$ cat src/rtl/hs_sink_synch_pkg.sv
// Shared types and limits for the sink end of the req/ack word crossing.
package hs_sink_synch_pkg;

  typedef enum logic [1:0] {IDLE, VALID, ACK} hs_sink_state_t;

  localparam int SNC_WID_MIN = 2;
  localparam int SNC_WID_MAX = 4;

  function automatic bit snc_wid_legal(input int wid);
    return (wid >= SNC_WID_MIN) && (wid <= SNC_WID_MAX);
  endfunction

endpackage

$ cat src/rtl/sink_req_synch.sv
// Single-bit multi-flop synchronizer into sink_clk; reset clears every stage.
module sink_req_synch
  import hs_sink_synch_pkg::*;
#(
  parameter int SNC_WID = 2
) (
  input  logic sink_clk,
  input  logic sink_rst,
  input  logic raw,
  output logic synced
);

  logic [SNC_WID-1:0] stage_reg;

  // Stage 0 is the only flop that ever looks at the asynchronous input.
  always_ff @(posedge sink_clk or posedge sink_rst) begin
    if (sink_rst) begin
      stage_reg <= '0;
    end else begin
      stage_reg <= {stage_reg[SNC_WID-2:0], raw};
    end
  end

  assign synced = stage_reg[SNC_WID-1];

endmodule

$ cat src/rtl/hs_sink_synch.sv
// Sink side of a 4-phase req/ack handshake: synchronizes source_req, captures
// the source-held word and hands it to sink logic over valid/ready.
module hs_sink_synch
  import hs_sink_synch_pkg::*;
#(
  parameter int DAT_WID = 8,
  parameter int SNC_WID = 2
) (
  input  logic               sink_clk,
  input  logic               sink_rst,
  input  logic               source_req,
  input  logic [DAT_WID-1:0] source_dat,
  output logic               sink_ack,
  output logic               sink_vld,
  input  logic               sink_rdy,
  output logic [DAT_WID-1:0] sink_dat,
  output logic               sink_busy,
  output logic               sink_err
);

  if (!snc_wid_legal(SNC_WID)) begin : g_bad_snc_wid
    $error("hs_sink_synch: SNC_WID=%0d outside %0d..%0d", SNC_WID, SNC_WID_MIN, SNC_WID_MAX);
  end

  logic               req_s;
  logic               req_prev_reg;
  hs_sink_state_t     state_reg;
  hs_sink_state_t     state_next;
  logic               vld_reg;
  logic               ack_reg;
  logic [DAT_WID-1:0] dat_reg;
  logic               err_reg;

  sink_req_synch #(
    .SNC_WID (SNC_WID)
  ) u_req_synch (
    .sink_clk (sink_clk),
    .sink_rst (sink_rst),
    .raw      (source_req),
    .synced   (req_s)
  );

  always_comb begin
    state_next = state_reg;
    case (state_reg)
      IDLE:    if (req_s)    state_next = VALID;
      VALID:   if (sink_rdy) state_next = ACK;
      ACK:     if (!req_s)   state_next = IDLE;
      default:               state_next = IDLE;
    endcase
  end

  // vld/ack come from flops loaded with the next-state decode so the
  // source domain never sees a combinational glitch on sink_ack.
  always_ff @(posedge sink_clk or posedge sink_rst) begin
    if (sink_rst) begin
      state_reg    <= IDLE;
      vld_reg      <= 1'b0;
      ack_reg      <= 1'b0;
      dat_reg      <= '0;
      err_reg      <= 1'b0;
      req_prev_reg <= 1'b0;
    end else begin
      state_reg    <= state_next;
      vld_reg      <= (state_next == VALID);
      ack_reg      <= (state_next == ACK);
      req_prev_reg <= req_s;
      // source_dat has been stable for the whole synchronizer delay here.
      if (state_reg == IDLE && req_s) begin
        dat_reg <= source_dat;
      end
      // A falling req_s during VALID means the source withdrew before ack.
      err_reg <= (state_reg == VALID) && req_prev_reg && !req_s;
    end
  end

  assign sink_vld  = vld_reg;
  assign sink_ack  = ack_reg;
  assign sink_dat  = dat_reg;
  assign sink_err  = err_reg;
  assign sink_busy = (state_reg != IDLE);

endmodule

$ cat config.mk
export PLATFORM = ihp-sg13g2
export DESIGN_NAME = hs_sink_synch
export DESIGN_NICKNAME = d
export VERILOG_FILES = /design/src/rtl/hs_sink_synch_pkg.sv /design/src/rtl/sink_req_synch.sv /design/src/rtl/hs_sink_synch.sv
export SDC_FILE = /design/constraint.sdc
export NUM_CORES = 1
export LEC_CHECK = 0
export BUFFER_PORTS_ARGS = -buffer_cell sg13g2_buf_2
export CORE_AREA = 25 25 88 91
export DETAILED_ROUTE_END_ITERATION = 12
export DIE_AREA = 0 0 113 116
export SLEW_MARGIN = 20
export SYNTH_ARGS = -nofsm -noshare
export SYNTH_HDL_FRONTEND = slang
export SYNTH_HIERARCHICAL = 1
export SYNTH_SLANG_ARGS = --single-unit
$ cat constraint.sdc
create_clock -name sink_clk -period 0.8 [get_ports sink_clk]
set_input_delay 0.04 -clock sink_clk [delete_from_list [all_inputs] [get_ports sink_clk]]
set_output_delay 0.04 -clock sink_clk [all_outputs]
set_load 0.05 [all_outputs]
$ cat ihp-sg13g2_excerpts/config.mk
# Some lines of ihp-sg13g2/config.mk
# A value set with ?= is a default, which the design's own settings replace.
export DONT_USE_CELLS += \
sg13g2_lgcp_1 \
sg13g2_sighold \
sg13g2_slgcp_1 \
sg13g2_dfrbp_2
export MIN_ROUTING_LAYER    ?= Metal2
export MAX_ROUTING_LAYER    ?= Metal5
$ cat ihp-sg13g2_excerpts/tech.lef
# Some lines of ihp-sg13g2/lef/sg13g2_tech.lef
LAYER Metal1
  TYPE ROUTING ;
  DIRECTION HORIZONTAL ;
  PITCH 0.42 ;
  WIDTH 0.16 ;
END Metal1
LAYER Metal2
  TYPE ROUTING ;
  DIRECTION VERTICAL ;
  PITCH 0.48 ;
  WIDTH 0.20 ;
END Metal2
LAYER Metal3
  TYPE ROUTING ;
  DIRECTION HORIZONTAL ;
  PITCH 0.42 ;
  WIDTH 0.20 ;
END Metal3
LAYER Metal4
  TYPE ROUTING ;
  DIRECTION VERTICAL ;
  PITCH 0.48 ;
  WIDTH 0.20 ;
END Metal4
LAYER Metal5
  TYPE ROUTING ;
  DIRECTION HORIZONTAL ;
  PITCH 0.42 ;
  WIDTH 0.20 ;
END Metal5
# Some lines of ihp-sg13g2/lef/sg13g2_stdcell.lef
SITE CoreSite
  CLASS CORE ;
  SIZE 0.48 BY 3.78 ;
END CoreSite
$ cat ihp-sg13g2_excerpts/setRC.tcl
# Some lines of ihp-sg13g2/setRC.tcl
# kohm/um and pF/um, for estimates until the routed wires are extracted.
set_layer_rc -layer Metal2 -resistance 2.53519E-03 -capacitance 1.69121E-04
set_layer_rc -layer Metal3 -resistance 1.54329E-03 -capacitance 1.82832E-04
set_layer_rc -layer Metal4 -resistance 6.31424E-04 -capacitance 1.66454E-04
set_layer_rc -layer Metal5 -resistance 6.84051E-04 -capacitance 8.57431E-05
set_wire_rc -signal -resistance 2.07259E-03 -capacitance 1.73072E-04
set_wire_rc -clock -resistance 2.48603E-03 -capacitance 1.44812E-04
$ cat ihp-sg13g2_excerpts/cells.lib
/* Parts of the Liberty data used for synthesis and timing (excerpt, values as in the source). It
   holds, for a selection of cell families, the type with the most instances after synthesis (run
   1). It also covers part of the worst setup path after layout (run 1). Delay tables are given for
   some arcs of that path, cut to the rows and columns near its slews and loads. Where several
   tables fit an arc's edges, the slowest sets its delay; tables that set no delay on this path are
   left out. Everything else is left out. */
/* ihp-sg13g2/lib/sg13g2_stdcell_typ_1p20V_25C.lib */
library (sg13g2_stdcell_typ_1p20V_25C) {
  delay_model : table_lookup;
  capacitive_load_unit (1,pf);
  leakage_power_unit : "1pW";
  time_unit : "1ns";
  voltage_unit : "1V";
  nom_temperature : 25;
  nom_voltage : 1.2;
  operating_conditions (sg13g2_stdcell_typ_1p20V_25C) {
    process : 1;
    temperature : 25;
    voltage : 1.2;
  }
  lu_table_template (TIMING_DELAY_7x7ds1) {
    variable_1 : input_net_transition;
    variable_2 : total_output_net_capacitance;
  }
  cell (sg13g2_buf_4) {
    area : 14.5152;
    pin (X) {
      direction : "output";
      function : "A";
      max_capacitance : 1.2;
      timing () {
        related_pin : "A";
        timing_sense : positive_unate;
        timing_type : combinational;
        cell_rise (TIMING_DELAY_7x7ds1) {
          index_1 ("0.0966, 0.174");
          index_2 ("0.001, 0.0936");
          values ( \
            "0.112562, 0.189354", \
            "0.142069, 0.221334" \
          );
        }
      }
    }
    pin (A) {
      direction : "input";
      capacitance : 0.00370215;
      rise_capacitance : 0.0038592;
      fall_capacitance : 0.00354511;
    }
  }
  cell (sg13g2_dfrbpq_1) {
    area : 48.9888;
    cell_leakage_power : 510.516;
    pin (Q) {
      direction : "output";
      function : "IQ";
      max_capacitance : 0.3;
    }
    pin (CLK) {
      direction : "input";
      capacitance : 0.00276968;
      rise_capacitance : 0.00296935;
      fall_capacitance : 0.00253673;
    }
    pin (D) {
      direction : "input";
      capacitance : 0.00141962;
      rise_capacitance : 0.00140953;
      fall_capacitance : 0.00142972;
    }
    pin (RESET_B) {
      direction : "input";
      capacitance : 0.00508666;
      rise_capacitance : 0.00509659;
      fall_capacitance : 0.00507838;
    }
    ff (IQ,IQN) {
      clear : "RESET_B'";
      clocked_on : "CLK";
      next_state : "D";
    }
  }
  cell (sg13g2_dfrbpq_2) {
    area : 50.8032;
    pin (Q) {
      direction : "output";
      function : "IQ";
      max_capacitance : 0.6;
      timing () {
        related_pin : "CLK";
        timing_sense : non_unate;
        timing_type : rising_edge;
        cell_rise (TIMING_DELAY_7x7ds1) {
          index_1 ("0.0186, 0.0966");
          index_2 ("0.001, 0.0468");
          values ( \
            "0.167479, 0.239245", \
            "0.205028, 0.276785" \
          );
        }
      }
    }
    pin (CLK) {
      direction : "input";
      capacitance : 0.00277906;
      rise_capacitance : 0.00297907;
      fall_capacitance : 0.00254571;
    }
    pin (D) {
      direction : "input";
      capacitance : 0.00142328;
      rise_capacitance : 0.00141333;
      fall_capacitance : 0.00143324;
    }
    pin (RESET_B) {
      direction : "input";
      capacitance : 0.00513072;
      rise_capacitance : 0.00514108;
      fall_capacitance : 0.00512209;
    }
    ff (IQ,IQN) {
      clear : "RESET_B'";
      clocked_on : "CLK";
      next_state : "D";
    }
  }
  cell (sg13g2_inv_1) {
    area : 5.4432;
    cell_leakage_power : 63.0032;
    pin (Y) {
      direction : "output";
      function : "!(A)";
      max_capacitance : 0.3;
    }
    pin (A) {
      direction : "input";
      capacitance : 0.00286745;
      rise_capacitance : 0.0029192;
      fall_capacitance : 0.00281571;
    }
  }
  cell (sg13g2_inv_4) {
    area : 10.8864;
    pin (Y) {
      direction : "output";
      function : "!(A)";
      max_capacitance : 1.2;
      timing () {
        related_pin : "A";
        timing_sense : negative_unate;
        timing_type : combinational;
        cell_fall (TIMING_DELAY_7x7ds1) {
          index_1 ("0.0186, 0.0966");
          index_2 ("0.001, 0.0936");
          values ( \
            "0.0162646, 0.0721143", \
            "0.0319803, 0.117677" \
          );
        }
      }
    }
    pin (A) {
      direction : "input";
      capacitance : 0.0112211;
      rise_capacitance : 0.0114223;
      fall_capacitance : 0.0110198;
    }
  }
  cell (sg13g2_mux2_1) {
    area : 18.144;
    cell_leakage_power : 246.339;
    pin (X) {
      direction : "output";
      function : "(!S*A0)+(S*A1)";
      max_capacitance : 0.3;
      timing () {
        related_pin : "S";
        timing_sense : negative_unate;
        timing_type : combinational;
        when : "(A0 * !A1)";
        cell_fall (TIMING_DELAY_7x7ds1) {
          index_1 ("0.0186, 0.0966");
          index_2 ("0.001, 0.0234");
          values ( \
            "0.138607, 0.204684", \
            "0.171992, 0.237997" \
          );
        }
      }
    }
    pin (A0) {
      direction : "input";
      capacitance : 0.00278055;
      rise_capacitance : 0.00282301;
      fall_capacitance : 0.00273808;
    }
    pin (A1) {
      direction : "input";
      capacitance : 0.00288461;
      rise_capacitance : 0.0029269;
      fall_capacitance : 0.00284232;
    }
    pin (S) {
      direction : "input";
      capacitance : 0.00505031;
      rise_capacitance : 0.00509659;
      fall_capacitance : 0.00500403;
    }
  }
  cell (sg13g2_nor3_2) {
    area : 16.3296;
    pin (Y) {
      direction : "output";
      function : "!(A+B+C)";
      max_capacitance : 0.6;
      timing () {
        related_pin : "A";
        timing_sense : negative_unate;
        timing_type : combinational;
        cell_rise (TIMING_DELAY_7x7ds1) {
          index_1 ("0.0186, 0.0966, 0.174");
          index_2 ("0.001, 0.0468");
          values ( \
            "0.0698204, 0.274513", \
            "0.0948904, 0.301871", \
            "0.109775, 0.323608" \
          );
        }
      }
    }
    pin (A) {
      direction : "input";
      capacitance : 0.00575969;
      rise_capacitance : 0.00569391;
      fall_capacitance : 0.00582547;
    }
    pin (B) {
      direction : "input";
      capacitance : 0.0057518;
      rise_capacitance : 0.00575015;
      fall_capacitance : 0.00575344;
    }
    pin (C) {
      direction : "input";
      capacitance : 0.00557185;
      rise_capacitance : 0.00574315;
      fall_capacitance : 0.00540054;
    }
  }
  cell (sg13g2_o21ai_1) {
    area : 9.072;
    cell_leakage_power : 126.64;
    pin (Y) {
      direction : "output";
      function : "!((A1+A2)*B1)";
      max_capacitance : 0.3;
    }
    pin (A1) {
      direction : "input";
      capacitance : 0.00337155;
      rise_capacitance : 0.00346418;
      fall_capacitance : 0.00327892;
    }
    pin (A2) {
      direction : "input";
      capacitance : 0.0033406;
      rise_capacitance : 0.00352754;
      fall_capacitance : 0.00315366;
    }
    pin (B1) {
      direction : "input";
      capacitance : 0.00320963;
      rise_capacitance : 0.00329962;
      fall_capacitance : 0.00311964;
    }
  }
}
; Cells and area after synthesis (run 1), for the excerpt's cell types
[synth_cells_by_type]
columns = lib_cell, count, total_area_um2
row1 = dfrbpq_1, 14, 685.8
row2 = mux2_1, 8, 145.2
row3 = o21ai_1, 2, 18.1
row4 = inv_1, 2, 10.9
row5 = nor3_2, 1, 16.3
row6 = inv_4, 1, 10.9
row7 = other types (6), 6, 59.9
row8 = total, 34, 947.1

; Slew, load and delay along the final worst setup path (run 1)
; Extracted parasitics: loads include the wires, and delays are computed at the effective capacitance, not at the whole load.
[layout_launch]
path_kind = register to register
launch_clock_arrival_ns = 0.1667
[layout_path_arcs]
columns = lib_cell, arc, edges, wire_delay_in_ns, in_slew_ns, load_cap_pF, cell_delay_ns
row1 = dfrbpq_2, CLK->Q, rise->rise, 0.0000, 0.0701, 0.0179, 0.2186
row2 = inv_4, A->Y, rise->fall, 0.0003, 0.0490, 0.0102, 0.0291
row3 = nor3_2, A->Y, fall->rise, 0.0001, 0.0188, 0.0098, 0.1092
row4 = buf_4, A->X, rise->rise, 0.0001, 0.0992, 0.0321, 0.1392
row5 = mux2_1, S->X, rise->fall, 0.0003, 0.0495, 0.0030, 0.1577
[layout_capture]
arrival_ns = 0.8211
required_time_ns = 0.8632
path_slack_ns = 0.0420

==> metrics.txt, run 1 <==
reg2reg start u_req_synch/stage_reg[1]; RePlAce Congestion 0.493; final-report max-slew violation count 0; area grow syn2layout 33.7%; Worst-path clk slew 70 ps; status completed; Finish-stage setup viols 0; die width about 110 µm; clock sink count 14; Synth Cell Area 947 µm²; Finished Layout Cells 67; worst vdd ir 9150 µV; first-pass GRT wire length between 2 and 3 mm; Power Density 2120 nW/µm²; CP max FO 5; reg2reg path depth 4; total gr overflow 0; total negative slack 0 ps; worst path required time 860 ps; most numerous cell in the Yosys netlist dfrbpq_1; headroom to the max-slew limit 95.1%; CP peak stage delay 220 ps; cell taking the most area after synthesis dfrbpq_1; R2R Setup Slk 40 ps; fin nets 80; Post-Synthesis Cells 34; Die H 116 µm; Ys Warns 4; via count ~320; min cycle time layout 758 ps; Total Routing Usage GR 2.12%; leakage 179 nW; die area 13100 µm²; syn_nets 46; row count 17; Antenna diodes 0; share of the synthesized area in the top cell type 72.4%; Antenna Nets Post-Route 0; clock root cell buf_2; number of max-cap violations 0; H-tree depth 1; initial antenna violation count 0; Seq/Total Area, Yosys 72.4%; DPL Wire Length 1.60 mm; worst-path cell chain inv_4 -> nor3_2 -> buf_4 -> mux2_1; Initial DRT Pass Iterations 2; Final Total Pwr 2.68 mW; number of distinct library cells after synthesis 12; Clock Tree Buf Depth 2; layout cell share with drive strength beyond 1 55.2%; Well Taps 0; IO Pins 24; utilization after layout a little under a third; TritonCTS clock tree built; 1st-iter DRT viols 16; largest net degree at the start of global routing 9; port buffer count 23; CORE AREA 4010 µm²; Crit. End Element flip-flop; DP Cell Count 62; vias in the first global route 389; Worst Skew 1.55 ps; leading cell types by count after synthesis 14 x dfrbpq_1, 8 x mux2_1, 2 x inv_1, 2 x o21ai_1; Hold WC Path Type primary input to flip-flop; total CTS buffers 3; Via density 4.79; Initial Util 23.6%; # DRC 0; Worst path slowest cell dfrbpq_2; HP Start sink_rdy; Hold Fails Final Rpt 0; Critical R2R Capture sink_dat[0]; final worst path period share 94.7%; crit path launch type flip-flop; Total Wirelength approximately 1.9 mm; Setup Crit Path Kind flip-flop to flip-flop; maximum clock rate ~1300 MHz; WP data arrival a little over 800 ps; Mapped Avg Cell Area 27.9 µm²; clock insertion delay at the later pin of the skew report 170 ps; Top FF cell, synth dfrbpq_1; synthesized flop and latch total 14; max-fanout violation count 0; hold worst-path end sink_ack; max reg flops 8; post-CTS setup buffer count 0; Slew @ Worst Pin 124 ps; Synth area leaders dfrbpq_1 72%, mux2_1 15%, o21ai_1 1.9%, nor3_2 1.7%, and4_1 1.5%; Routed WL per cell 27.8 µm; RSZ-0062 raised after global routing true; Hold Crit Depth 3
metrics by stage:
step           instance area, µm²  worst slack (ps)  hold WS [ps]
5_1_grt                      1270             -5.67          26.6
6_report                     1270              42.0          51.0
3_5_place_dp                 1200              24.0           131
2_1_floorplan                 951             -62.0          72.2
4_1_cts                      1260              5.08          42.0
3_3_place_gp                 1200              60.0           132
power by group:
| part | switching (mW) | internal (mW) |
|---|---|---|
| registers | 0.0969 | 1.30 |
| logic | 0.662 | 0.404 |
| clock network | 0.127 | 0.0892 |
kinds of logic (layout without fill, tap and decap cells):
family	Yosys count	count (layout)	synth area share, %
flip-flops	14	14	72.4
AO/OA/AOI/OAI	2	2	1.92
multiplexers	8	8	15.3
AND/OR/NAND/NOR	6	6	7.28
buffers and inverters	4	37	3.07
cell type report:
class	instances	area (µm²)
sequential	14	691
clock buffer	4	34.5
inverter	4	29.0
multi-input combinational	16	232
fill	264	2740
timing repair buffer	29	279
critical path: cells and delay by family, from the launching register on:
family	cells	cell delay, ps
DFF	1	220
buffers and inverters	2	170
muxes	1	160
and+or+nand+nor	1	110
placed cells by master (no fill, tap or decap), drive strengths merged:
cell type    count
buf             32
dfrbpq          14
mux2             8
inv              4
o21ai            2
nor3             1
nand2            1
nor2             1
nand3b           1
and4             1
or2              1
dlygate4sd3      1
per-layer routing:
metal / up-vias / global-route usage, % / routed length (µm)
Metal1: 192 / - / -
Metal2: 129 / 4.29 / 973
Metal3: 0 / 4.17 / 891
Metal4: 0 / 0 / 0
Metal5: - / 0 / 0
timing repair:
item,CTS,global route
hold buffers,1,0
hold endpoints to repair,1,0
endpoints found under the setup margin,1,9
gates resized for setup,1,4
how the worst max path moves through the flow:
| stage | from | to | slack [ps] | depth (start not counted) |
|---|---|---|---|---|
| floorplan | sink_vld | sink_dat[0] | -60 | 2 |
| global placement | u_req_synch/stage_reg[1] | sink_dat[0] | 60 | 4 |
| detailed placement | u_req_synch/stage_reg[1] | sink_dat[0] | 20 | 4 |
| CTS | u_req_synch/stage_reg[1] | sink_dat[0] | 5 | 4 |
| global route | u_req_synch/stage_reg[1] | sink_dat[0] | -6 | 4 |
| finish | u_req_synch/stage_reg[1] | sink_dat[0] | 40 | 4 |
No activity file was read; power rests on OpenSTA's default activity.
==> run 2: changes to the inputs <==
--- a/config.mk
+++ b/config.mk
@@ -9,6 +9,7 @@
 export CORE_AREA = 25 25 88 91
 export DETAILED_ROUTE_END_ITERATION = 12
 export DIE_AREA = 0 0 113 116
+export PLACE_DENSITY = 0.57
 export SLEW_MARGIN = 20
 export SYNTH_ARGS = -nofsm -noshare
 export SYNTH_HDL_FRONTEND = slang
==> run 2 against run 1 <==
  * Critical endpoint unchanged
  * Largest power group unchanged
  * Die area is the same
  * Global-route usage grew 0.094 points
  * Clock power grew 3%
  * Sequential power is essentially flat
  * Cell area grew 5.3%
  * Count of clock-buffer cells in the layout is the same
  * Core utilization grew 1.7 points
  * Critical path depth is the same
==> metrics.txt, run 2 (synthesis gave the netlist of run 1 again) <==
WP data arrival 810 ps (was 820 ps); HP Start source_dat[1] (was sink_rdy); clock sink count 14 (unchanged); Metal2 Routed Length 980 µm (was 973 µm); utilization after layout 33.3% (was 31.6%); Critical R2R Capture sink_dat[0] (unchanged); min cycle time layout 745 ps (was 758 ps); H-tree depth 1 (unchanged); Antenna diodes 0 (unchanged); Crit. End Element flip-flop (unchanged); maximum clock rate 1340 MHz (was 1320 MHz); CP max FO 8 (was 5); IO Pins 24 (unchanged); RSZ-0062 raised after global routing false (was true); Metal4 wire len 0 µm (unchanged); largest net degree at the start of global routing 9 (unchanged); Routed WL per cell 28.1 µm (was 27.8 µm); Initial Util 23.6% (unchanged); via count 328 (was 321); clock root cell buf_2 (unchanged); 1st-iter DRT viols 18 (was 16); Power Density 2100 nW/µm² (was 2120 nW/µm²); Total Wirelength 1.94 mm (was 1.86 mm); total gr overflow 0 (unchanged); leakage 176 nW (was 179 nW); Finish-stage setup viols 0 (unchanged); most frequent cells in the layout 25 x buf_2, 11 x dfrbpq_1, 8 x mux2_1 (was 28 x buf_2, 11 x dfrbpq_1, 8 x mux2_1); crit path launch type flip-flop (unchanged); Well Taps 0 (unchanged); number of max-cap violations 0 (unchanged); Finished Layout Cells 69 (was 67); worst hold slack 45.6 ps (was 51.0 ps); area grow syn2layout 40.8% (was 33.7%); TritonCTS clock tree built (unchanged); DP Cell Count 63 (was 62); Via density 4.75 (was 4.79); Worst-path clk slew 80 ps (was 70 ps); Hold WC Path Type primary input to flip-flop (unchanged); most common cell after layout, fill and taps aside buf_2 (unchanged); Total Routing Usage GR 2.22% (was 2.12%); row count 17 (unchanged); die width 113 µm (unchanged); WL Metal3 961 µm (was 891 µm); headroom to the max-slew limit 93.8% (was 95.1%); Setup Crit Path Kind flip-flop to flip-flop (unchanged); R2R Setup Slk 50 ps (was 40 ps); # DRC 0 (unchanged); worst vdd ir 7970 µV (was 9150 µV); post-route cell area 1330 µm² (was 1270 µm²); total CTS buffers 3 (unchanged); clock insertion delay at the later pin of the skew report 180 ps (was 170 ps); max-fanout violation count 0 (unchanged); fin nets 82 (was 80); DPL Wire Length 1.59 mm (was 1.60 mm); final worst slack 55.0 ps (was 42.0 ps); final-report max-slew violation count 0 (unchanged); Initial DRT Pass Iterations 4 (was 2); Die H 116 µm (unchanged); Worst Skew 6.38 ps (was 1.55 ps); setup slack at placement 67.4 ps (was 24.0 ps); reg2reg start sink_ack (was u_req_synch/stage_reg[1]); RePlAce Congestion 0.510 (was 0.493); final worst path period share 93.1% (was 94.7%); layout cell share with drive strength beyond 1 53.6% (was 55.2%); hold worst-path end sink_dat[1] (was sink_ack); die area 13100 µm² (unchanged); worst path required time 860 ps (about the same); reg2reg path depth 4 (unchanged); Hold Crit Depth 2 (was 3); vias in the first global route 393 (was 389); Antenna Nets Post-Route 0 (unchanged); CORE AREA 4010 µm² (unchanged); max reg flops 8 (unchanged); first-pass GRT wire length 2.87 mm (was 2.79 mm); status completed (unchanged); Hold Fails Final Rpt 0 (unchanged); initial antenna violation count 0 (unchanged); DP Area 1240 µm² (was 1200 µm²); port buffer count 23 (unchanged); Clock Tree Buf Depth 2 (unchanged); Slew @ Worst Pin 156 ps (was 124 ps)
[run 2: through the flow]
step	power [mW]	TNS (ps)
2_1_floorplan	2.13	-496
3_3_place_gp	2.50	0
3_5_place_dp	2.51	0
4_1_cts	2.74	0
5_1_grt	2.96	0
6_report	2.81	0
[run 2: cell type report]
type | instances | area (µm²)
sequential | 14 | 691
multi-input combinational | 16 | 232
timing repair buffer | 31 | 347
fill | 263 | 2680
inverter | 4 | 29.0
clock buffer | 4 | 34.5
[run 2: metal layers]
| metal | vias up | global-route usage (%) | share of wire (%) |
|---|---|---|---|
| Metal2 | 130 | 4.96 | 50 |
| Metal1 | 198 | - | - |
| Metal5 | - | 0 | 0 |
| Metal3 | 0 | 3.98 | 50 |
| Metal4 | 0 | 0 | 0 |
[run 2: how the worst max path moves through the flow]
stage          slack [ps]  cells after the start                startpoint     endpoint
2_1_floorplan         -60                      2                  sink_vld  sink_dat[0]
3_3_place_gp           90                      4  u_req_synch/stage_reg[1]  sink_dat[3]
3_5_place_dp           70                      4  u_req_synch/stage_reg[1]  sink_dat[7]
4_1_cts                 1                      3                  sink_ack    sink_busy
5_1_grt                10                      4                  sink_ack  sink_dat[2]
6_report               50                      4                  sink_ack  sink_dat[0]
[run 2: critical path, cell delays in order, from the launching register on]
cell and delay (ps):
dfrbpq_2 200, buf_1 70, nor3_2 90, buf_8 110, mux2_1 150
[run 2: timing repair]
action / in CTS / in global routing
pin swaps: 0 / 0
hold buffers: 1 / 0
hold endpoints to repair: 1 / 0
setup buffers: 0 / 1
gates resized for setup: 1 / 6
endpoints found under the setup margin: 1 / 3
[run 2: power breakdown]
group	internal, mW	switching, mW	total [mW]
registers	1.30	0.0832	1.38
logic	0.503	0.698	1.20
clock network	0.0892	0.132	0.222
total	1.89	0.913	2.81
==> run 3: changes to the inputs <==
==> constraint.sdc (replaced) <==
create_clock -name sink_clk -period 0.8 [get_ports sink_clk]
set_input_delay 0.04 -clock sink_clk [delete_from_list [all_inputs] [get_ports sink_clk]]
set_output_delay 0.04 -clock sink_clk [all_outputs]
set_load 0.005 [all_outputs]
==> run 3 against run 2 <==
  * Combinational power fell by 49%
  * Sequential share of layout area up 2.3 points
  * Clock power hardly changed
  * Sequential cell count is the same
  * Cell area down 4.5%
  * Maximum frequency grew 0.62%
  * First-iteration DRC count fell by 50%
  * Cell count shrank 4.3%
  * Die area did not move
  * Worst setup slack gained 4.6 ps
  * Critical endpoint is now sink_busy
==> metrics.txt, run 3 (synthesis gave the netlist of run 1 again) <==
headroom to the max-slew limit 93.7% (was 93.8%); most common cell after layout, fill and taps aside buf_2 (unchanged); leakage 179 nW (was 176 nW); maximum clock rate 1350 MHz (was 1340 MHz); FILL cells 264 (was 263); Hold Crit Depth 2 (unchanged); R2R Setup Slk 60 ps (was 50 ps); max reg flops 8 (unchanged); worst path required time 760 ps (was 860 ps); Initial Util 23.6% (unchanged); Slew @ Worst Pin 158 ps (was 156 ps); via count 329 (was 328); CORE AREA 4010 µm² (unchanged); first-pass GRT wire length 2.56 mm (was 2.87 mm); worst hold slack 47.7 ps (was 45.6 ps); Antenna diodes 0 (unchanged); Finish-stage setup viols 0 (unchanged); DPL Wire Length 1.49 mm (was 1.59 mm); fin nets 79 (was 82); total gr overflow 0 (unchanged); layout cell share with drive strength beyond 1 53.0% (was 53.6%); clock root cell buf_2 (unchanged); vias in the first global route 376 (was 393); area grow syn2layout 34.5% (was 40.8%); reg2reg path depth 4 (unchanged); clock insertion delay at the later pin of the skew report 170 ps (was 180 ps); Antenna Nets Post-Route 0 (unchanged); post-route cell area 1270 µm² (was 1330 µm²); initial antenna violation count 0 (unchanged); Power Density 1740 nW/µm² (was 2100 nW/µm²); most frequent cells in the layout 27 x buf_2, 12 x dfrbpq_1, 8 x mux2_1 (was 25 x buf_2, 11 x dfrbpq_1, 8 x mux2_1); number of max-cap violations 0 (unchanged); status completed (unchanged); Critical R2R Capture sink_dat[5] (was sink_dat[0]); die width 113 µm (unchanged); Clock Tree Buf Depth 2 (unchanged); port buffer count 23 (unchanged); TritonCTS clock tree built (unchanged); Finished Layout Cells 66 (was 69); H-tree depth 1 (unchanged); final worst path period share 92.6% (was 93.1%); largest net degree at the start of global routing 9 (unchanged); Total Wirelength 1.77 mm (was 1.94 mm); Die H 116 µm (unchanged); register area 689 µm² (was 691 µm²); WP data arrival 700 ps (was 810 ps); min cycle time layout 740 ps (was 745 ps); row count 17 (unchanged); footprint of the multi-input gates 232 µm² (unchanged); RePlAce Congestion 0.514 (was 0.510); utilization after layout 31.8% (was 33.3%); Worst Skew 0.927 ps (was 6.38 ps); reg2reg start u_req_synch/stage_reg[1] (was sink_ack); max-fanout violation count 0 (unchanged); HP Start source_dat[1] (unchanged); RSZ-0062 raised after global routing false (unchanged); worst vdd ir 7630 µV (was 7970 µV); Total Routing Usage GR 1.97% (was 2.22%); clock sink count 14 (unchanged); Setup Crit Path Kind flip-flop to output pin (was flip-flop to flip-flop); Via density 4.98 (was 4.75); Worst-path clk slew 70 ps (was 80 ps); Well Taps 0 (unchanged); DP Area 1220 µm² (was 1240 µm²); # DRC 0 (unchanged); Initial DRT Pass Iterations 2 (was 4); IO Pins 24 (unchanged); hold worst-path end sink_dat[1] (unchanged); Hold Fails Final Rpt 0 (unchanged); DP Cell Count 61 (was 63); CP max FO 6 (was 8); total negative slack 0 ps (unchanged); crit path launch type flip-flop (unchanged); Crit. End Element output pin (was flip-flop); 1st-iter DRT viols 9 (was 18); Hold WC Path Type primary input to flip-flop (unchanged); die area 13100 µm² (unchanged); final-report max-slew violation count 0 (unchanged); Routed WL per cell 26.8 µm (was 28.1 µm); total CTS buffers 3 (unchanged)
==> run 3: cell count changes in the layout (fill, tap and decap cells not counted), sizes merged <==
cell	delta
buf	-3
==> run 3: worst max-delay path, stage by stage, from the launching register on <==
cell and delay (ps):
dfrbpq_2 200, buf_1 110, or2_2 140, buf_2 80
==> run 3: what timing repair did <==
item                                    4_1_cts  5_1_grt
endpoints found under the hold margin         1        0
gates resized for setup                       0        1
hold buffers                                  1        0
setup buffers                                 0        0
endpoints found under the setup margin        0        1
==> run 3: report_power, final <==
group          internal [mW]  switching, mW
Combinational          0.395          0.216
Sequential              1.30         0.0815
Clock                 0.0893          0.133
==> run 3: metal layers <==
layer   wire, µm  global-route usage (%)  part of all wire [%]  vias up
Metal1         -                       -                     -      189
Metal2       831                    4.08                    47      138
Metal3       930                    3.81                    52        2
Metal4        10                       0                  0.56        0
Metal5         0                       0                     0        -
==> run 3: cell type report <==
class	count	area share, %
Sequential cell	14	54.1
Timing Repair Buffer	28	22.6
Multi-Input combinational cell	16	18.2
Clock buffer	4	2.71
Inverter	4	2.28
==> run 3: how the worst max path moves through the flow <==
stage / startpoint / end / slack [ps] / depth (start not counted)
6_report: sink_vld / sink_busy / 60 / 3
4_1_cts: sink_ack / sink_busy / 20 / 3
5_1_grt: sink_vld / sink_busy / 0.07 / 3
3_3_place_gp: u_req_synch/stage_reg[1] / sink_dat[7] / 80 / 4
2_1_floorplan: u_req_synch/stage_reg[1] / sink_dat[0] / -2 / 3
3_5_place_dp: u_req_synch/stage_reg[1] / sink_dat[2] / 70 / 4
==> run 3: stage by stage <==
step                      power, mW  worst slack, ps
final                          2.21             59.6
after global placement         2.02             82.3
after global routing           2.34           0.0706
after floorplan                1.67            -2.03
after detailed placement       2.03             69.2
after CTS                      2.25             24.7
